--- src/rtl/lfsr_chk_sat_cnt.sv ---
// Saturating up-counter with synchronous clear (clear beats increment).
// Latency: count visible 1 clk after the enable/clear cycle.
// Backpressure: none; holds at all-ones once saturated.
module sat_cnt #(
    parameter int W = 16
) (
    input  logic         clk,
    input  logic         rst,
    input  logic         clr,
    input  logic         en,
    output logic [W-1:0] cnt
);

    logic [W-1:0] cnt_q;
    logic [W-1:0] cnt_d;

    // Next count: clear first, otherwise increment unless already at all-ones
    always_comb begin
        cnt_d = cnt_q;
        if (clr) begin
            cnt_d = '0;
        end else if (en && (cnt_q != '1)) begin
            cnt_d = cnt_q + {{(W-1){1'b0}}, 1'b1};
        end
    end

    // Count register with synchronous reset
    always_ff @(posedge clk) begin
        if (rst) begin
            cnt_q <= '0;
        end else begin
            cnt_q <= cnt_d;
        end
    end

    assign cnt = cnt_q;

endmodule

--- config.mk ---
export PLATFORM = asap7
export DESIGN_NAME = sat_cnt
export DESIGN_NICKNAME = d
export VERILOG_FILES = /design/src/rtl/lfsr_chk_sat_cnt.sv
export SDC_FILE = /design/constraint.sdc
export NUM_CORES = 1
export LEC_CHECK = 0
export BUFFER_PORTS_ARGS = -buffer_cell BUFx4_ASAP7_75t_R
export CORE_AREA = 1 1 6 6.2
export CORNER = BC
export DETAILED_ROUTE_END_ITERATION = 8
export DIE_AREA = 0 0 7 7.2
export GPL_TIMING_DRIVEN = 1
export HOLD_SLACK_MARGIN = 6.0
export PLACE_DENSITY = 0.78
export SLEW_MARGIN = 20
export SYNTH_ARGS = -nofsm -noshare
export SYNTH_HDL_FRONTEND = slang
export SYNTH_SLANG_ARGS = --single-unit
--- constraint.sdc ---
# times in ps, capacitances in fF
create_clock -name clk -period 260 [get_ports clk]
set_clock_uncertainty 5 [all_clocks]
set_input_delay 13 -clock clk [delete_from_list [all_inputs] [get_ports clk]]
set_output_delay 13 -clock clk [all_outputs]
set_load 0.5 [all_outputs]
--- asap7_excerpts/config.mk ---
# From asap7/config.mk (excerpt)
# The design's config.mk overrides what is set with ?=.
export DONT_USE_CELLS          = *x1p*_ASAP7* *xp*_ASAP7*
export DONT_USE_CELLS          += SDF* ICG*
export PLACE_DENSITY ?= 0.60
export MIN_ROUTING_LAYER       ?= M2
export MIN_CLK_ROUTING_LAYER   ?= M4
export MAX_ROUTING_LAYER       ?= M7
--- asap7_excerpts/tech.lef ---
# From asap7/lef/asap7_tech_1x_201209.lef (excerpt)
LAYER M2
  TYPE ROUTING ;
  DIRECTION HORIZONTAL ;
  WIDTH 0.018 ;
  PITCH 0.045 0.036 ;
END M2
LAYER M3
  TYPE ROUTING ;
  DIRECTION VERTICAL ;
  PITCH 0.036 ;
  WIDTH 0.018 ;
END M3
LAYER M4
  TYPE ROUTING ;
  DIRECTION HORIZONTAL ;
  PITCH 0.048 ;
  WIDTH 0.024 ;
END M4
LAYER M5
  TYPE ROUTING ;
  DIRECTION VERTICAL ;
  PITCH 0.048 ;
  WIDTH 0.024 ;
END M5
LAYER M6
  TYPE ROUTING ;
  DIRECTION HORIZONTAL ;
  PITCH 0.064 ;
  WIDTH 0.032 ;
END M6
LAYER M7
  TYPE ROUTING ;
  DIRECTION VERTICAL ;
  PITCH 0.064 ;
  WIDTH 0.032 ;
  TYPE ROUTING ;
  DIRECTION VERTICAL ;
END M7
# From asap7/lef/asap7sc7p5t_28_R_1x_220121a.lef (excerpt)
SITE asap7sc7p5t
  CLASS CORE ;
  SIZE 0.054 BY 0.270 ;
END asap7sc7p5t
--- asap7_excerpts/setRC.tcl ---
# From asap7/setRC.tcl (excerpt)
# kohm/um and fF/um, for estimates until the routed wires are extracted.
set_layer_rc -layer M2 -resistance 4.62311E-02 -capacitance 1.84542E-01
set_layer_rc -layer M3 -resistance 3.63251E-02 -capacitance 1.53955E-01
set_layer_rc -layer M4 -resistance 2.03083E-02 -capacitance 1.89434E-01
set_layer_rc -layer M5 -resistance 1.93005E-02 -capacitance 1.71593E-01
set_layer_rc -layer M6 -resistance 1.18619E-02 -capacitance 1.76146E-01
set_layer_rc -layer M7 -resistance 1.25311E-02 -capacitance 1.47030E-01
set_wire_rc -signal -resistance 3.23151E-02 -capacitance 1.73323E-01
set_wire_rc -clock -resistance 5.13971E-02 -capacitance 1.44549E-01
--- asap7_excerpts/cells.lib ---
/* Parts of the Liberty data used for synthesis and timing (excerpt, values as in the source).
   Cells: for some kinds of gate, the type with the most instances after synthesis (run 1). It also
   covers part of the worst setup path after synthesis (run 1). Some of that path's arcs have their
   delay table, with only the index points near the path's slews and loads. Of an arc's conditions,
   only those that set its delay on the path are kept. Further tables are examples, with their first
   few index points only. All files have the units and conditions of the first. Other cells,
   attributes and tables are omitted. */
/* asap7/lib/NLDM/asap7sc7p5t_INVBUF_RVT_FF_nldm_220122.lib.gz */
library (asap7sc7p5t_INVBUF_RVT_FF_nldm_211120) {
  delay_model : table_lookup;
  capacitive_load_unit (1,ff);
  leakage_power_unit : "1pW";
  time_unit : "1ps";
  voltage_unit : "1V";
  input_threshold_pct_fall : 50;
  input_threshold_pct_rise : 50;
  nom_temperature : 0;
  nom_voltage : 0.77;
  output_threshold_pct_fall : 50;
  output_threshold_pct_rise : 50;
  slew_lower_threshold_pct_fall : 10;
  slew_lower_threshold_pct_rise : 10;
  slew_upper_threshold_pct_fall : 90;
  slew_upper_threshold_pct_rise : 90;
  operating_conditions (PVT_0P77V_0C) {
    process : 1;
    temperature : 0;
    voltage : 0.77;
  }
  cell (INVx1_ASAP7_75t_R) {
    area : 0.04374;
    leakage_power () {
      value : 32.6162;
    }
    pin (Y) {
      direction : output;
      function : "!A";
    }
    pin (A) {
      direction : input;
      capacitance : 0.683716;
      rise_capacitance : 0.683678;
      fall_capacitance : 0.683716;
    }
  }
}
/* asap7/lib/NLDM/asap7sc7p5t_OA_RVT_FF_nldm_211120.lib.gz */
library (asap7sc7p5t_OA_RVT_FF_nldm_211120) {
  lu_table_template (delay_template_7x7_x1) {
    variable_1 : input_net_transition;
    variable_2 : total_output_net_capacitance;
  }
  cell (OAI21x1_ASAP7_75t_R) {
    area : 0.11664;
    leakage_power () {
      value : 91.5746;
    }
    pin (Y) {
      direction : output;
      function : "(!A1 * !A2) + (!B)";
      timing () {
        related_pin : "A1";
        timing_sense : negative_unate;
        timing_type : combinational;
        cell_rise (delay_template_7x7_x1) {
          index_1 ("20, 40");
          index_2 ("2.88, 5.76");
          values ( \
            "17.9575, 25.3339", \
            "23.2044, 31.831" \
          );
        }
      }
    }
    pin (A1) {
      direction : input;
      capacitance : 1.23921;
      rise_capacitance : 1.23921;
      fall_capacitance : 1.22492;
    }
    pin (A2) {
      direction : input;
      capacitance : 1.07892;
      rise_capacitance : 1.07761;
      fall_capacitance : 1.07892;
    }
    pin (B) {
      direction : input;
      capacitance : 1.37889;
      rise_capacitance : 1.37827;
      fall_capacitance : 1.37889;
    }
  }
}
/* asap7/lib/NLDM/asap7sc7p5t_SIMPLE_RVT_FF_nldm_211120.lib.gz */
library (asap7sc7p5t_SIMPLE_RVT_FF_nldm_250407) {
  lu_table_template (delay_template_7x7) {
    variable_1 : input_net_transition;
    variable_2 : total_output_net_capacitance;
  }
  cell (AND2x4_ASAP7_75t_R) {
    area : 0.1458;
    pin (Y) {
      direction : output;
      function : "(A * B)";
      timing () {
        related_pin : "B";
        timing_sense : positive_unate;
        timing_type : combinational;
        cell_rise (delay_template_7x7) {
          index_1 ("10, 20, 40");
          index_2 ("2.88, 5.76");
          values ( \
            "15.5063, 17.9984", \
            "18.0845, 20.5913", \
            "21.4356, 23.9774" \
          );
        }
      }
    }
    pin (A) {
      direction : input;
      capacitance : 1.12829;
      rise_capacitance : 1.12829;
      fall_capacitance : 1.10568;
    }
    pin (B) {
      direction : input;
      capacitance : 1.0873;
      rise_capacitance : 1.08537;
      fall_capacitance : 1.0873;
    }
  }
  cell (AND3x1_ASAP7_75t_R) {
    area : 0.08748;
    cell_leakage_power : 64.4823;
    leakage_power () {
      value : 64.4823;
    }
    pin (Y) {
      direction : output;
      function : "(A * B * C)";
    }
    pin (A) {
      direction : input;
      capacitance : 0.653322;
      rise_capacitance : 0.652422;
      fall_capacitance : 0.653322;
    }
    pin (B) {
      direction : input;
      capacitance : 0.612447;
      rise_capacitance : 0.612447;
      fall_capacitance : 0.601276;
    }
    pin (C) {
      direction : input;
      capacitance : 0.645417;
      rise_capacitance : 0.645417;
      fall_capacitance : 0.633478;
    }
  }
  cell (XNOR2x1_ASAP7_75t_R) {
    area : 0.17496;
    pin (Y) {
      direction : output;
      function : "(A * B) + (!A * !B)";
      timing () {
        related_pin : "B";
        timing_sense : positive_unate;
        timing_type : combinational;
        when : "A";
        cell_rise (delay_template_7x7) {
          index_1 ("10, 20, 40");
          index_2 ("0.72, 1.44");
          values ( \
            "15.2475, 16.6891", \
            "16.9695, 18.4264", \
            "19.5197, 21.0044" \
          );
        }
      }
    }
    pin (A) {
      direction : input;
      capacitance : 1.68122;
      rise_capacitance : 1.63658;
      fall_capacitance : 1.68122;
    }
    pin (B) {
      direction : input;
      capacitance : 1.69924;
      rise_capacitance : 1.68495;
      fall_capacitance : 1.69924;
    }
  }
}
/* asap7/lib/NLDM/asap7sc7p5t_SEQ_RVT_FF_nldm_220123.lib */
library (asap7sc7p5t_SEQ_RVT_FF_nldm_220123) {
  lu_table_template (delay_template_7x7) {
    variable_1 : input_net_transition;
    variable_2 : total_output_net_capacitance;
  }
  power_lut_template (passive_power_template_7x1) {
    variable_1 : input_transition_time;
  }
  cell (DFFHQNx1_ASAP7_75t_R) {
    area : 0.2916;
    leakage_power () {
      value : 150.698;
    }
    pin (QN) {
      direction : output;
      function : "IQN";
      timing () {
        related_pin : "CLK";
        timing_sense : non_unate;
        timing_type : rising_edge;
        cell_fall (delay_template_7x7) {
          index_1 ("5, 10");
          index_2 ("1.44, 2.88, 5.76");
          values ( \
            "35.789, 41.5655, 50.4255", \
            "37.3171, 43.095, 51.954" \
          );
        }
      }
    }
    pin (CLK) {
      direction : input;
      capacitance : 0.52201;
      rise_capacitance : 0.517449;
      fall_capacitance : 0.52201;
      internal_power () {
        when : "(!D * !QN)";
        fall_power (passive_power_template_7x1) {
          index_1 ("5, 10, 20");
          values ( \
            "0.729938, 0.724046, 0.718802" \
          );
        }
      }
    }
    pin (D) {
      direction : input;
      capacitance : 0.62135;
      rise_capacitance : 0.62135;
      fall_capacitance : 0.619256;
    }
    ff (IQN,IQNN) {
      clocked_on : "CLK";
      next_state : "!D";
    }
  }
}
Word-level counts from Yosys, hierarchy flattened
Index checks and enable logic that the tools add are counted.
{"block": "totals", "regBits": 16, "input_bits": 4}
{"block": "classes", "n_addsub": 1, "eq_ne": 1, "reduce_logical": 2}
{"operator": "adder 16 x 1 -> 16 bit, second input constant", "n": 1}
{"operator": "inequality test 16 bit, second input constant", "n": 1}
{"operator": "OR reduction 2 bit", "n": 1}
{"operator": "logical AND 1 bit", "n": 1}

Logic depth before layout (Yosys ltp)
Gate-level depths: netlist (run 1).
{"block": "depth", "ltp_word": 2, "depth_mapped": 6, "ltp_nobuf": 5}

Least setup slack after synthesis (run 1)
Ideal clock, no wire load.
{"block": "synth_timing", "path_kind": "reg-to-reg", "startpoint": "register cnt_q[1], in the netlist cnt[1]", "endpoint": "register cnt_q[5], in the netlist cnt[5]", "setup_ps": 14.9, "arrival_ps": 183.2, "t_required_ps": 240.1, "setup_slack_ps": 56.9, "stages_incl_launch_ff": 6, "path_buffers": 0, "path_cell_list": "DFFHQNx1 OR4x1 OR4x2 OAI21x1 XNOR2x1 AND2x4"}
{"block": "synth_between", "elab_chain_len": 2, "word_cells_on_any_way": 3, "cone_classes": "1 x add/sub; 1 x eq/ne; 1 x reduce/logical"}
{"element": "start: declaration", "line_no": "14", "rtl": "logic [W-1:0] cnt_q;"}
{"element": "start signal: assignment", "line_no": "32", "rtl": "cnt_q <= cnt_d;"}
{"element": "branches (longest 2 deep; another with adder 16 x 1 -> 16 bit)"}
Several ways; the timed one is not identified.
A chain may end at the register's enable or synchronous reset.

Final worst setup path (run 1)
Same ends and word-level chain as after synthesis.

The excerpt's cells in the synthesized netlist (run 1)
{"cell_type": "INVx1", "n": 19, "total_area_um2": 0.831}
{"cell_type": "DFFHQNx1", "n": 16, "total_area_um2": 4.666}
{"cell_type": "AND3x1", "n": 8, "total_area_um2": 0.700}
{"cell_type": "OAI21x1", "n": 7, "total_area_um2": 0.816}
{"cell_type": "XNOR2x1", "n": 5, "total_area_um2": 0.875}
{"cell_type": "AND2x4", "n": 2, "total_area_um2": 0.292}
{"cell_type": "other types (19)", "n": 43, "total_area_um2": 4.505}
{"cell_type": "total", "n": 100, "total_area_um2": 12.685}

Cell delays on the worst setup path before layout (run 1)
Ideal clock, no wire load.
{"block": "synth_launch", "path_kind": "reg-to-reg", "launch_clk_at_ps": 0.0}
{"cell_type": "DFFHQNx1", "pins": "CLK->QN", "edges": "rise->fall", "input_transition_ps": 0.0, "load_cap_fF": 5.48, "arc_delay_ps": 48.0}
{"cell_type": "OR4x1", "pins": "B->Y", "edges": "fall->fall", "input_transition_ps": 36.9, "load_cap_fF": 2.21, "arc_delay_ps": 35.6}
{"cell_type": "OR4x2", "pins": "C->Y", "edges": "fall->fall", "input_transition_ps": 18.0, "load_cap_fF": 4.69, "arc_delay_ps": 40.0}
{"cell_type": "OAI21x1", "pins": "A1->Y", "edges": "fall->rise", "input_transition_ps": 20.7, "load_cap_fF": 5.26, "arc_delay_ps": 24.3}
{"cell_type": "XNOR2x1", "pins": "B->Y", "edges": "rise->rise", "input_transition_ps": 37.2, "load_cap_fF": 1.09, "arc_delay_ps": 19.9}
{"cell_type": "AND2x4", "pins": "B->Y", "edges": "rise->rise", "input_transition_ps": 17.2, "load_cap_fF": 0.62, "arc_delay_ps": 15.4}
{"block": "synth_capture", "arrival_ps": 183.2, "t_required_ps": 240.1, "setup_slack_ps": 56.9}

==> flow_metrics.env, run 1 <==
export IMPL_status="completed"
export IMPL_ys_warnings_count=1
export IMPL_grt_pass1_vias=887
export IMPL_post_cts_setup_buffers=0
export IMPL_reg2reg_slack_ps=50
export IMPL_power_static_leakage_nw=10.00
export IMPL_place_area_um2=15.51
export IMPL_start_util=0.5254
export IMPL_viasPerCell=5.717
export IMPL_netlist_area_um2=12.69
export IMPL_arrival_ps=230
export IMPL_core_area_um2=24.14
export IMPL_ys_ff_latch=16
export IMPL_switching_power_w=0.00003503
export IMPL_final_nets=128
export IMPL_maxCapViolCount=0
export IMPL_fin_total_pwr_w=0.0001574
export IMPL_remaining_drc_errors=0
export IMPL_endpoint="cnt[5]"
export IMPL_netlist_area_leader_share=0.3678
export IMPL_gp_congestion=0.4932
export IMPL_ys_types=25
export IMPL_fin_setup_tns_ps=0
export IMPL_slew_headroom=0.7398
export IMPL_ctsHtreeMaxLevel=1
export IMPL_avgSynthCellArea_um2=0.1269
export IMPL_crit_start="cnt[1]"
export IMPL_period_share=0.8067
export IMPL_rsz0062_at_grt="false"
export IMPL_wirelength_um=210
export IMPL_syn_nets=104
export IMPL_crit_fanout=6
export IMPL_dr_pass1_iters=3
export IMPL_place_hpwl_um=168.3
export IMPL_clock_sinks=16
export IMPL_criticalPathCategory="reg -> reg"
export IMPL_vias=909
export IMPL_filler_cell_count=135
export IMPL_rr_startpoint="cnt[1]"
export IMPL_p_clk_frac=0.350
export IMPL_syn_to_final_growth_pct=26.09
export IMPL_power_density_mw_per_mm2=9843
export IMPL_fp_dieH_um=7.200
export IMPL_pwr_share_comb=0.057
export IMPL_tightestPinTransition_ps=83.28
export IMPL_period_needed_ps=209.7
export IMPL_switching_share=0.2225
export IMPL_grt_pass1_wl_um=365
export IMPL_drv_slew=0
export IMPL_clock_root_buffer="BUFx2"
export IMPL_holdCritStartpoint="rst"
export IMPL_drive_above_1_share=0.3659
export IMPL_yosysTopAreaCell="DFFHQNx1"
export IMPL_largest_register_ffs=16
export IMPL_intPower_w=0.0001224
export IMPL_cts_buffers=3
export IMPL_clk_latency_ps=33
export IMPL_fmax_mhz=4768
export IMPL_synth_cells=100
export IMPL_die_area_um2=50.40
export IMPL_io_pins=20
export IMPL_finalInstanceArea_um2=15.99
export IMPL_power_frac_seq=0.594
export IMPL_reg2regPathDepth=5
export IMPL_wl_per_cell_um=1.321
export IMPL_worst_setup_path_start_kind="flop"
export IMPL_first_iter_violations=46
export IMPL_worstSetupEndpointType="flop"
export IMPL_ant_nets=0
export IMPL_finalWorstSetupSlack_ps=50.27
export IMPL_critPathRequiredTime_ps=281
export IMPL_diodes=0
export IMPL_grt_start_max_net_pins=17
export IMPL_holdPathStages=4
export IMPL_hold_slack_ps=8.404
export IMPL_synth_top_cells_by_area="DFFHQNx1 (37%), XNOR2x1 (6.9%), INVx1 (6.6%), OAI21x1 (6.4%), AND3x1 (5.5%)"
export IMPL_setup_viol=0
export IMPL_hold_path_class="in -> reg"
export IMPL_reg2reg_to="cnt[5]"
export IMPL_yosysSeqAreaShare=0.3678
export IMPL_num_rows=18
export IMPL_grt_overflow=0
export IMPL_cts_resized=0
export IMPL_clkTransAtPathRegs_ps=22
export IMPL_die_w_um=7
export IMPL_cts_tree="built"
export IMPL_grtUsageTotal=0.05620
export IMPL_dp_slack_ps=48.70
export IMPL_place_port_buffers=19
export IMPL_final_hold_viol_count=0
export IMPL_ir_drop_mv=5.201
export IMPL_clk_path_buf_depth=2
synth_stat cells:
| library cell | instances |
|---|---|
| XNOR2x2 | 1 |
| BUFx2 | 1 |
| NAND3x2 | 1 |
| XNOR2x1 | 5 |
| AND4x1 | 1 |
| OR2x2 | 3 |
| AND2x4 | 2 |
| NOR2x1 | 5 |
| OR2x4 | 1 |
| AO32x1 | 1 |
| OR4x2 | 2 |
| OA211x2 | 4 |
| OR4x1 | 4 |
| OAI21x1 | 7 |
| AND2x2 | 5 |
| AOI21x1 | 1 |
| DFFHQNx1 | 16 |
| NOR3x1 | 1 |
| NAND2x1 | 4 |
| INVx1 | 19 |
| OR5x1 | 2 |
| BUFx3 | 1 |
| OA21x2 | 1 |
| AND3x1 | 8 |
| OR3x1 | 4 |
metrics by stage:
stage / instances / util
3_5_place_dp: 153 / 0.6425
3_3_place_gp: 153 / 0.6425
6_report: 159 / 0.6624
4_1_cts: 159 / 0.6624
5_1_grt: 159 / 0.6624
2_1_floorplan: 100 / -
power by group through the flow:
stage	Sequential (W)	Clock (W)	Combinational (W)
detailed placement	0.0000972	0	0.00000831
floorplan	0.0000971	0	0.00000509
global route	0.0000934	0.0000588	0.00000931
global placement	0.0000972	0	0.00000819
CTS	0.0000934	0.0000561	0.00000897
finish	0.0000934	0.0000551	0.00000890
worst min path at each step:
stage                   end  slack [ps]
global route        cnt[15]           8
CTS                  cnt[4]           8
finish              cnt[14]           8
detailed placement  cnt[15]          34
global placement    cnt[15]          34
floorplan           cnt[15]          16
layer usage:
metal	vias to the layer above	wire length, um	global-route usage
M7	-	0	0
M6	0	0	0
M5	0	5	0.01464
M4	13	16	0.02869
M3	50	105	0.1130
M2	478	82	0.1177
M1	368	-	-
cells by family after synthesis:
kind of cell / after synthesis / share of synthesized area
AO/OA/AOI/OAI: 14 / 0.1276
buffers and inverters: 21 / 0.07816
flip-flops: 16 / 0.3678
XOR/XNOR: 6 / 0.08161
AND/OR/NAND/NOR: 43 / 0.3448
layout by cell type, fill, tap and decap left out:
cell / Yosys / final
OR3x1: 4 / 4
BUFx2: 1 / 5
INVx1: 19 / 19
OR2x2: 3 / 3
NOR2x1: 5 / 5
OR4x1: 4 / 4
AND4x1: 1 / 1
NOR3x1: 1 / 1
OAI21x1: 7 / 7
NAND3x2: 1 / 1
AND2x4: 2 / 2
XNOR2x2: 1 / 1
OA21x2: 1 / 1
BUFx4f: 0 / 1
XNOR2x1: 5 / 5
BUFx4: 0 / 19
OR5x1: 2 / 2
NAND2x1: 4 / 4
AOI21x1: 1 / 1
DFFHQNx1: 16 / 16
OR2x4: 1 / 1
AND3x1: 8 / 8
OR4x2: 2 / 2
AO32x1: 1 / 1
OA211x2: 4 / 4
AND2x2: 5 / 5
what timing repair did:
action	in CTS	in global routing
endpoints found under the hold margin	1	0
setup endpoints to repair	0	0
hold buffers	2	0
critical path, stage by stage (launching register included):
cell      delay, ps
DFFHQNx1         55
OR4x1            37
OR4x2            41
OAI21x1          26
XNOR2x1          21
AND2x4           16
area by class of cell:
| type | instances | area [um^2] | area share |
|---|---|---|---|
| Timing Repair Buffer | 21 | 2.085 | 0.1304 |
| Multi-Input combinational cell | 63 | 7.028 | 0.4394 |
| Inverter | 19 | 0.8311 | 0.05196 |
| Tap cell | 36 | 1.050 | 0.06563 |
| Sequential cell | 16 | 4.666 | 0.2917 |
| Clock buffer | 4 | 0.3353 | 0.02097 |
No activity file was read; power rests on OpenSTA's default activity.
==> run 2: changes to the inputs <==
--- a/config.mk
+++ b/config.mk
@@ -5,14 +5,15 @@
 export SDC_FILE = /design/constraint.sdc
 export NUM_CORES = 1
 export LEC_CHECK = 0
+export ABC_AREA = 1
 export BUFFER_PORTS_ARGS = -buffer_cell BUFx4_ASAP7_75t_R
-export CORE_AREA = 1 1 6 6.2
+export CORE_AREA = 1 1 6.8 7
 export CORNER = BC
 export DETAILED_ROUTE_END_ITERATION = 8
-export DIE_AREA = 0 0 7 7.2
+export DIE_AREA = 0 0 7.8 8
 export GPL_TIMING_DRIVEN = 1
 export HOLD_SLACK_MARGIN = 6.0
-export PLACE_DENSITY = 0.78
+export PLACE_DENSITY = 0.76
 export SLEW_MARGIN = 20
 export SYNTH_ARGS = -nofsm -noshare
 export SYNTH_HDL_FRONTEND = slang
==> constraint.sdc (replaced) <==
# times in ps, capacitances in fF
create_clock -name clk -period 185 [get_ports clk]
set_clock_uncertainty 5 [all_clocks]
set_input_delay 9.25 -clock clk [delete_from_list [all_inputs] [get_ports clk]]
set_output_delay 9.25 -clock clk [all_outputs]
set_load 0.5 [all_outputs]
==> run 2 against run 1 <==
  * Clock-buffer cell count unchanged
  * Worst hold slack gained 2.3 ps
  * Critical endpoint is now cnt[9]
  * Register-to-register slack worse by 45 ps
  * Flip-flop and latch count unchanged
  * Wire length grew 40%
  * Sequential power up 40%
  * Non-clock buffer count grew 15
  * Core utilization fell by 1.7 points
  * Cell count increased by 38%
==> flow_metrics.env, run 2 <==
export IMPL_worstSetupEndpointType="flop"
export IMPL_ant_nets=0
export IMPL_path_cells="NOR2x2 > NAND2x2 > NOR2x2 > NAND2x2 > INVx3 > OA21x2 > NOR2x2"
export IMPL_fp_dieH_um=8
export IMPL_intPower_w=0.0001756
export IMPL_gp_congestion=0.4581
export IMPL_grtUsageTotal=0.06202
export IMPL_final_nets=183
export IMPL_maxCapViolCount=0
export IMPL_die_w_um=7.800
export IMPL_reg2reg_to="cnt[9]"
export IMPL_grt_start_max_net_pins=10
export IMPL_diodes=0
export IMPL_wirelength_um=294
export IMPL_final_hold_viol_count=0
export IMPL_finish_utilization=0.6451
export IMPL_io_pins=20
export IMPL_ir_drop_mv=6.457
export IMPL_period_share=0.9737
export IMPL_avgSynthCellArea_um2=0.1154
export IMPL_holdPathStages=4
export IMPL_pwr_share_comb=0.105
export IMPL_layout_commonest_cell="NOR2x1"
export IMPL_final_cell_mix="NOR2x1 (25), INVx1 (21), NAND2x1 (21)"
export IMPL_remaining_drc_errors=0
export IMPL_clk_latency_ps=33
export IMPL_cts_buffers=3
export IMPL_power_frac_seq=0.557
export IMPL_switching_power_w=0.00006007
export IMPL_wl_per_cell_um=1.336
export IMPL_hold_path_class="in -> reg"
export IMPL_power_density_mw_per_mm2=11260
export IMPL_holdCritStartpoint="clr"
export IMPL_netlist_area_leader_share=0.2867
export IMPL_cts_resized=0
export IMPL_setup_viol=0
export IMPL_rr_startpoint="cnt[0]"
export IMPL_ys_ff_latch=16
export IMPL_clk_path_buf_depth=2
export IMPL_grt_pass1_wl_um=505
export IMPL_reg2reg_slack_ps=5
export IMPL_synth_top_flop_cell="DFFHQNx1"
export IMPL_place_hpwl_um=251.4
export IMPL_arrival_ps=200
export IMPL_yosysTopAreaCell="DFFHQNx1"
export IMPL_ys_warnings_count=1
export IMPL_power_static_leakage_nw=13.18
export IMPL_grt_pass1_vias=1210
export IMPL_syn_to_final_growth_pct=28.68
export IMPL_ys_types=20
export IMPL_synth_top_cells_by_area="DFFHQNx1 (29%), NOR2x1 (13%), AOI21x1 (12%), NAND2x1 (11%), OAI21x1 (6.5%)"
export IMPL_largest_register_ffs=16
export IMPL_criticalPathCategory="reg -> reg"
export IMPL_slew_headroom=0.8150
export IMPL_fin_setup_tns_ps=0
export IMPL_synth_cells=141
export IMPL_clock_root_buffer="BUFx2"
export IMPL_finalWorstSetupSlack_ps=4.859
export IMPL_vias=1197
export IMPL_syn_nets=145
export IMPL_rsz0062_at_grt="false"
export IMPL_core_area_um2=32.46
export IMPL_clkTransAtPathRegs_ps=23
export IMPL_async_flop_share=0
export IMPL_synthMostInstantiatedCell="NOR2x1"
export IMPL_start_util=0.5013
export IMPL_worst_setup_path_start_kind="flop"
export IMPL_first_iter_violations=9
export IMPL_critical_path_buf_inv_count=1
export IMPL_crit_fanout=8
export IMPL_yosysSeqAreaShare=0.2867
export IMPL_clock_sinks=16
export IMPL_ctsHtreeMaxLevel=1
export IMPL_hold_path_end="cnt[14]"
export IMPL_period_needed_ps=180.1
export IMPL_dp_slack_ps=3.214
export IMPL_die_area_um2=62.40
export IMPL_num_rows=21
export IMPL_switching_share=0.2549
export IMPL_critical_path_slowest_cell="DFFHQNx1"
export IMPL_dr_pass1_iters=2
export IMPL_fmax_mhz=5551
export IMPL_viasPerCell=5.441
export IMPL_cpLargestDelayFamily="simple AND/OR/NAND/NOR gates"
export IMPL_cts_tree="built"
export IMPL_critPathRequiredTime_ps=205
export IMPL_max_stage_delay_ps=50
export IMPL_tightestPinTransition_ps=59.21
export IMPL_reg2regPathDepth=7
export IMPL_netlist_area_um2=16.27
export IMPL_p_clk_frac=0.338
export IMPL_synthTopCellsByCount="NOR2x1 (25), INVx1 (21), NAND2x1 (21)"
export IMPL_drv_slew=0
export IMPL_drive_above_1_share=0.3315
export IMPL_status="completed"
export IMPL_hold_slack_ps=10.71
export IMPL_grt_overflow=0
export IMPL_place_port_buffers=19
export IMPL_crit_top_cell="NOR2x2"
-- run 2: cell count changes after synthesis, sizes merged, moves of 2 or more --
| cell | change |
|---|---|
| NOR2 | +25 |
| OA211 | -4 |
| OR3 | -4 |
| NAND2 | +19 |
| OR5 | -2 |
| XOR2 | +2 |
| INV | +5 |
| AND3 | -6 |
| XNOR2 | -6 |
| AO21 | +4 |
| AOI21 | +16 |
| OAI21 | +2 |
| OR2 | -4 |
| OR4 | -6 |
-- run 2: how the worst max path moves through the flow --
stage | start | endpoint | cells after the start
3_3_place_gp | cnt[0] | cnt[9] | 8
4_1_cts | cnt[1] | cnt[9] | 8
2_1_floorplan | cnt[0] | cnt[9] | 7
3_5_place_dp | cnt[1] | cnt[9] | 8
5_1_grt | cnt[0] | cnt[9] | 8
6_report | cnt[0] | cnt[9] | 7
-- run 2: area by class of cell --
type	instances	area, um^2
fillers	209	11.52
multi-input cells	98	10.19
flip-flops and latches	16	4.666
repair buffers	36	3.412
well taps	42	1.225
inverters	24	1.108
clock buffers	4	0.3353
-- run 2: power groups by stage --
stage	Sequential [W]	Combinational, W	Clock (W)
after global routing	0.000131	0.0000258	0.0000855
after global placement	0.000137	0.0000237	0
after floorplan	0.000137	0.0000173	0
final	0.000131	0.0000246	0.0000797
after CTS	0.000131	0.0000246	0.0000814
after detailed placement	0.000137	0.0000241	0
-- run 2: kinds of logic (layout without fill, tap and decap cells) --
logic type / Yosys count / after routing / share of synthesized area
AO/OA/AOI/OAI: 31 / 31 / 0.2142
XOR/XNOR: 2 / 2 / 0.01971
buffers and inverters: 27 / 64 / 0.08692
AND/OR/NAND/NOR: 65 / 65 / 0.3925
flip-flops: 16 / 16 / 0.2867
-- run 2: through the flow --
stage,power (W),cell area (um^2),cells
after floorplan,0.0001539,16.27,141
after global placement,0.0001604,20.44,214
after detailed placement,0.0001608,20.44,214
after CTS,0.0002374,20.85,219
after global routing,0.0002426,20.94,220
final,0.0002357,20.94,220
-- run 2: worst reg2reg max path, delay by kind of cell (launching register included) --
kind | cells | stage delay [ps]
and+or+nand+nor | 5 | 80
DFF | 1 | 50
AOI/OAI and AO/OA | 1 | 23
buffers and inverters | 1 | 15
-- run 2: what timing repair did --
action	in CTS	in global routing
hold buffers	1	0
endpoints found under the hold margin	2	0
setup buffers	0	1
setup endpoints to repair	0	1
-- run 2: layer usage --
| layer | global-route usage | vias up | wire, um |
|---|---|---|---|
| M3 | 0.1261 | 49 | 147 |
| M6 | 0 | 0 | 0 |
| M7 | 0 | - | 0 |
| M4 | 0.02033 | 17 | 21 |
| M2 | 0.1347 | 625 | 111 |
| M1 | - | 506 | - |
| M5 | 0.02185 | 0 | 13 |
==> run 3: changes to the inputs <==
==> config.mk (replaced) <==
export PLATFORM = asap7
export DESIGN_NAME = sat_cnt
export DESIGN_NICKNAME = d
export VERILOG_FILES = /design/src/rtl/lfsr_chk_sat_cnt.sv
export SDC_FILE = /design/constraint.sdc
export NUM_CORES = 1
export LEC_CHECK = 0
export CORE_AREA = 1 1 6 6.2
export CORNER = BC
export DETAILED_ROUTE_END_ITERATION = 8
export DIE_AREA = 0 0 7 7.2
export DONT_BUFFER_PORTS = 1
export GPL_TIMING_DRIVEN = 1
export HOLD_SLACK_MARGIN = 6.0
export PLACE_DENSITY = 0.73
export SLEW_MARGIN = 20
export SYNTH_ARGS = -nofsm -noshare
export SYNTH_HDL_FRONTEND = slang
export SYNTH_SLANG_ARGS = --single-unit
==> run 3 against run 2 <==
  * Via count fell by 22%
  * Global-route usage rose by 0.39 points
  * Clock power fell by 12%
  * Sequential power barely moved
  * Clock-buffer cell count did not move
  * Worst hold slack improved by 1.7 ps
  * Highest routed layer unchanged
==> flow_metrics.env, run 3 (synthesized netlist as in run 1, its figures left out) <==
export IMPL_hold_path_end="cnt[4]"
export IMPL_first_iter_violations=21
export IMPL_holdCritStartpoint="en"
export IMPL_criticalPathCategory="reg -> reg"
export IMPL_power_density_mw_per_mm2=13300
export IMPL_cts_buffers=3
export IMPL_dr_pass1_iters=2
export IMPL_reg2reg_slack_ps=2
export IMPL_grtUsageTotal=0.06589
export IMPL_cts_tree="built"
export IMPL_reg2reg_to="cnt[5]"
export IMPL_layout_commonest_cell="INVx1"
export IMPL_drv_slew=0
export IMPL_worstSetupEndpointType="flop"
export IMPL_final_nets=132
export IMPL_critPathRequiredTime_ps=205
export IMPL_num_rows=18
export IMPL_path_cells="OR4x1 > OR4x2 > OAI21x1 > XNOR2x1 > AND2x4"
export IMPL_clk_latency_ps=33
export IMPL_core_area_um2=24.14
export IMPL_remaining_drc_errors=0
export IMPL_clock_root_buffer="BUFx2"
export IMPL_gp_congestion=0.4996
export IMPL_critical_path_slowest_cell="DFFHQNx1"
export IMPL_dp_cells=153
export IMPL_max_stage_delay_ps=42
export IMPL_viasPerCell=5.736
export IMPL_vias=935
export IMPL_m2_length_um=91
export IMPL_period_share=0.9893
export IMPL_die_area_um2=50.40
export IMPL_wl_per_cell_um=1.436
export IMPL_ir_drop_mv=5.226
export IMPL_grt_pass1_vias=970
export IMPL_hold_path_class="in -> reg"
export IMPL_grt_start_max_net_pins=17
export IMPL_setup_viol=0
export IMPL_reg2regPathDepth=5
export IMPL_grt_pass1_wl_um=416
export IMPL_route_m3_wl_um=108
export IMPL_final_cell_mix="INVx1 (19), BUFx3 (18), DFFHQNx1 (15)"
export IMPL_place_area_um2=15.31
export IMPL_ant_nets=0
export IMPL_largest_register_ffs=16
export IMPL_final_hold_viol_count=0
export IMPL_finalWorstSetupSlack_ps=1.987
export IMPL_tightestPinTransition_ps=81.72
export IMPL_holdPathStages=5
export IMPL_grt_overflow=0
export IMPL_clkTransAtPathRegs_ps=22
export IMPL_maxCapViolCount=0
export IMPL_clk_path_buf_depth=2
export IMPL_post_cts_setup_buffers=0
export IMPL_final_cells=163
export IMPL_crit_fanout=6
export IMPL_arrival_ps=203
export IMPL_slew_headroom=0.7446
export IMPL_start_util=0.5254
export IMPL_finalInstanceArea_um2=16.07
export IMPL_period_needed_ps=183.0
export IMPL_wl_m4_um=20
export IMPL_power_static_leakage_nw=11.42
export IMPL_wirelength_um=234
export IMPL_place_port_buffers=0
export IMPL_diodes=0
export IMPL_dp_slack_ps=-5.374
export IMPL_worst_setup_path_start_kind="flop"
export IMPL_fp_dieH_um=7.200
export IMPL_rr_startpoint="cnt[3]"
export IMPL_rsz0062_at_grt="true"
export IMPL_fmax_mhz=5464
export IMPL_io_pins=20
export IMPL_die_w_um=7
export IMPL_ctsHtreeMaxLevel=1
export IMPL_status="completed"
export IMPL_place_hpwl_um=192.9
export IMPL_syn_to_final_growth_pct=26.66
export IMPL_drive_above_1_share=0.4094
export IMPL_clock_sinks=16
==> run 3: cell count changes in the layout (fill, tap and decap cells not counted), sizes merged, moves of 4 or more <==
cell   change
BUF       -11
INV        -5
OR3        +4
XNOR2      +6
AO21       -4
NAND2     -19
OA211      +4
AND3       +6
OR4        +6
AOI21     -16
NOR2      -25
OR2        +4
==> run 3: final cells by class <==
class                   instances  area, um^2
repair buffers                 25       2.158
multi-input cells              63       7.057
clock buffers                   4      0.2916
fillers                       132       8.077
inverters                      19      0.8311
well taps                      36       1.050
flip-flops and latches         16       4.680
==> run 3: routing by layer <==
metal,up-vias,GRT usage,part of all wire
M7,-,0,0
M6,0,0,0
M5,0,0.03445,0.060
M4,13,0.02213,0.085
M3,55,0.1317,0.46
M2,490,0.1346,0.39
M1,377,-,-
==> run 3: how the worst max path moves through the flow <==
stage | cells past startpoint | startpoint | endpoint | slack, ps
floorplan | 5 | cnt[1] | cnt[5] | -14
global placement | 5 | cnt[11] | cnt[9] | -5
detailed placement | 5 | cnt[11] | cnt[9] | -5
CTS | 6 | cnt[1] | cnt[11] | 3
global route | 5 | cnt[3] | cnt[5] | -2
finish | 5 | cnt[3] | cnt[5] | 2
==> run 3: metrics by stage <==
stage / total power, W / hold WS [ps] / utilization / TNS [ps]
5_1_grt: 0.0002194 / 11.66 / 0.6655 / -2.449
6_report: 0.0002137 / 12.43 / 0.6655 / 0
3_3_place_gp: 0.0001448 / 12.93 / 0.6341 / -23.41
2_1_floorplan: 0.0001437 / 12.36 / - / -60.24
4_1_cts: 0.0002143 / 9.875 / 0.6649 / 0
3_5_place_dp: 0.0001449 / 13.01 / 0.6341 / -28.42
==> run 3: power by group <==
part	switching (W)	internal, W
combinational	0.00000658	0.00000631
clock	0.0000414	0.0000289
sequential	0.000000375	0.000130
total	0.0000483	0.000165
==> run 3: what timing repair did <==
| action | CTS | global route |
|---|---|---|
| endpoints found under the hold margin | 13 | 0 |
| setup endpoints to repair | 4 | 7 |
| gates resized for setup | 1 | 1 |
| hold buffers | 6 | 0 |
| pin swaps | 0 | 2 |
| cloned | 0 | 0 |
==> run 3: critical path, delay by kind of cell (launching register included) <==
kind / cells / cell delay, ps
simple gates: 3 / 89
flops: 1 / 42
xor+xnor: 1 / 19
compound gates: 1 / 19
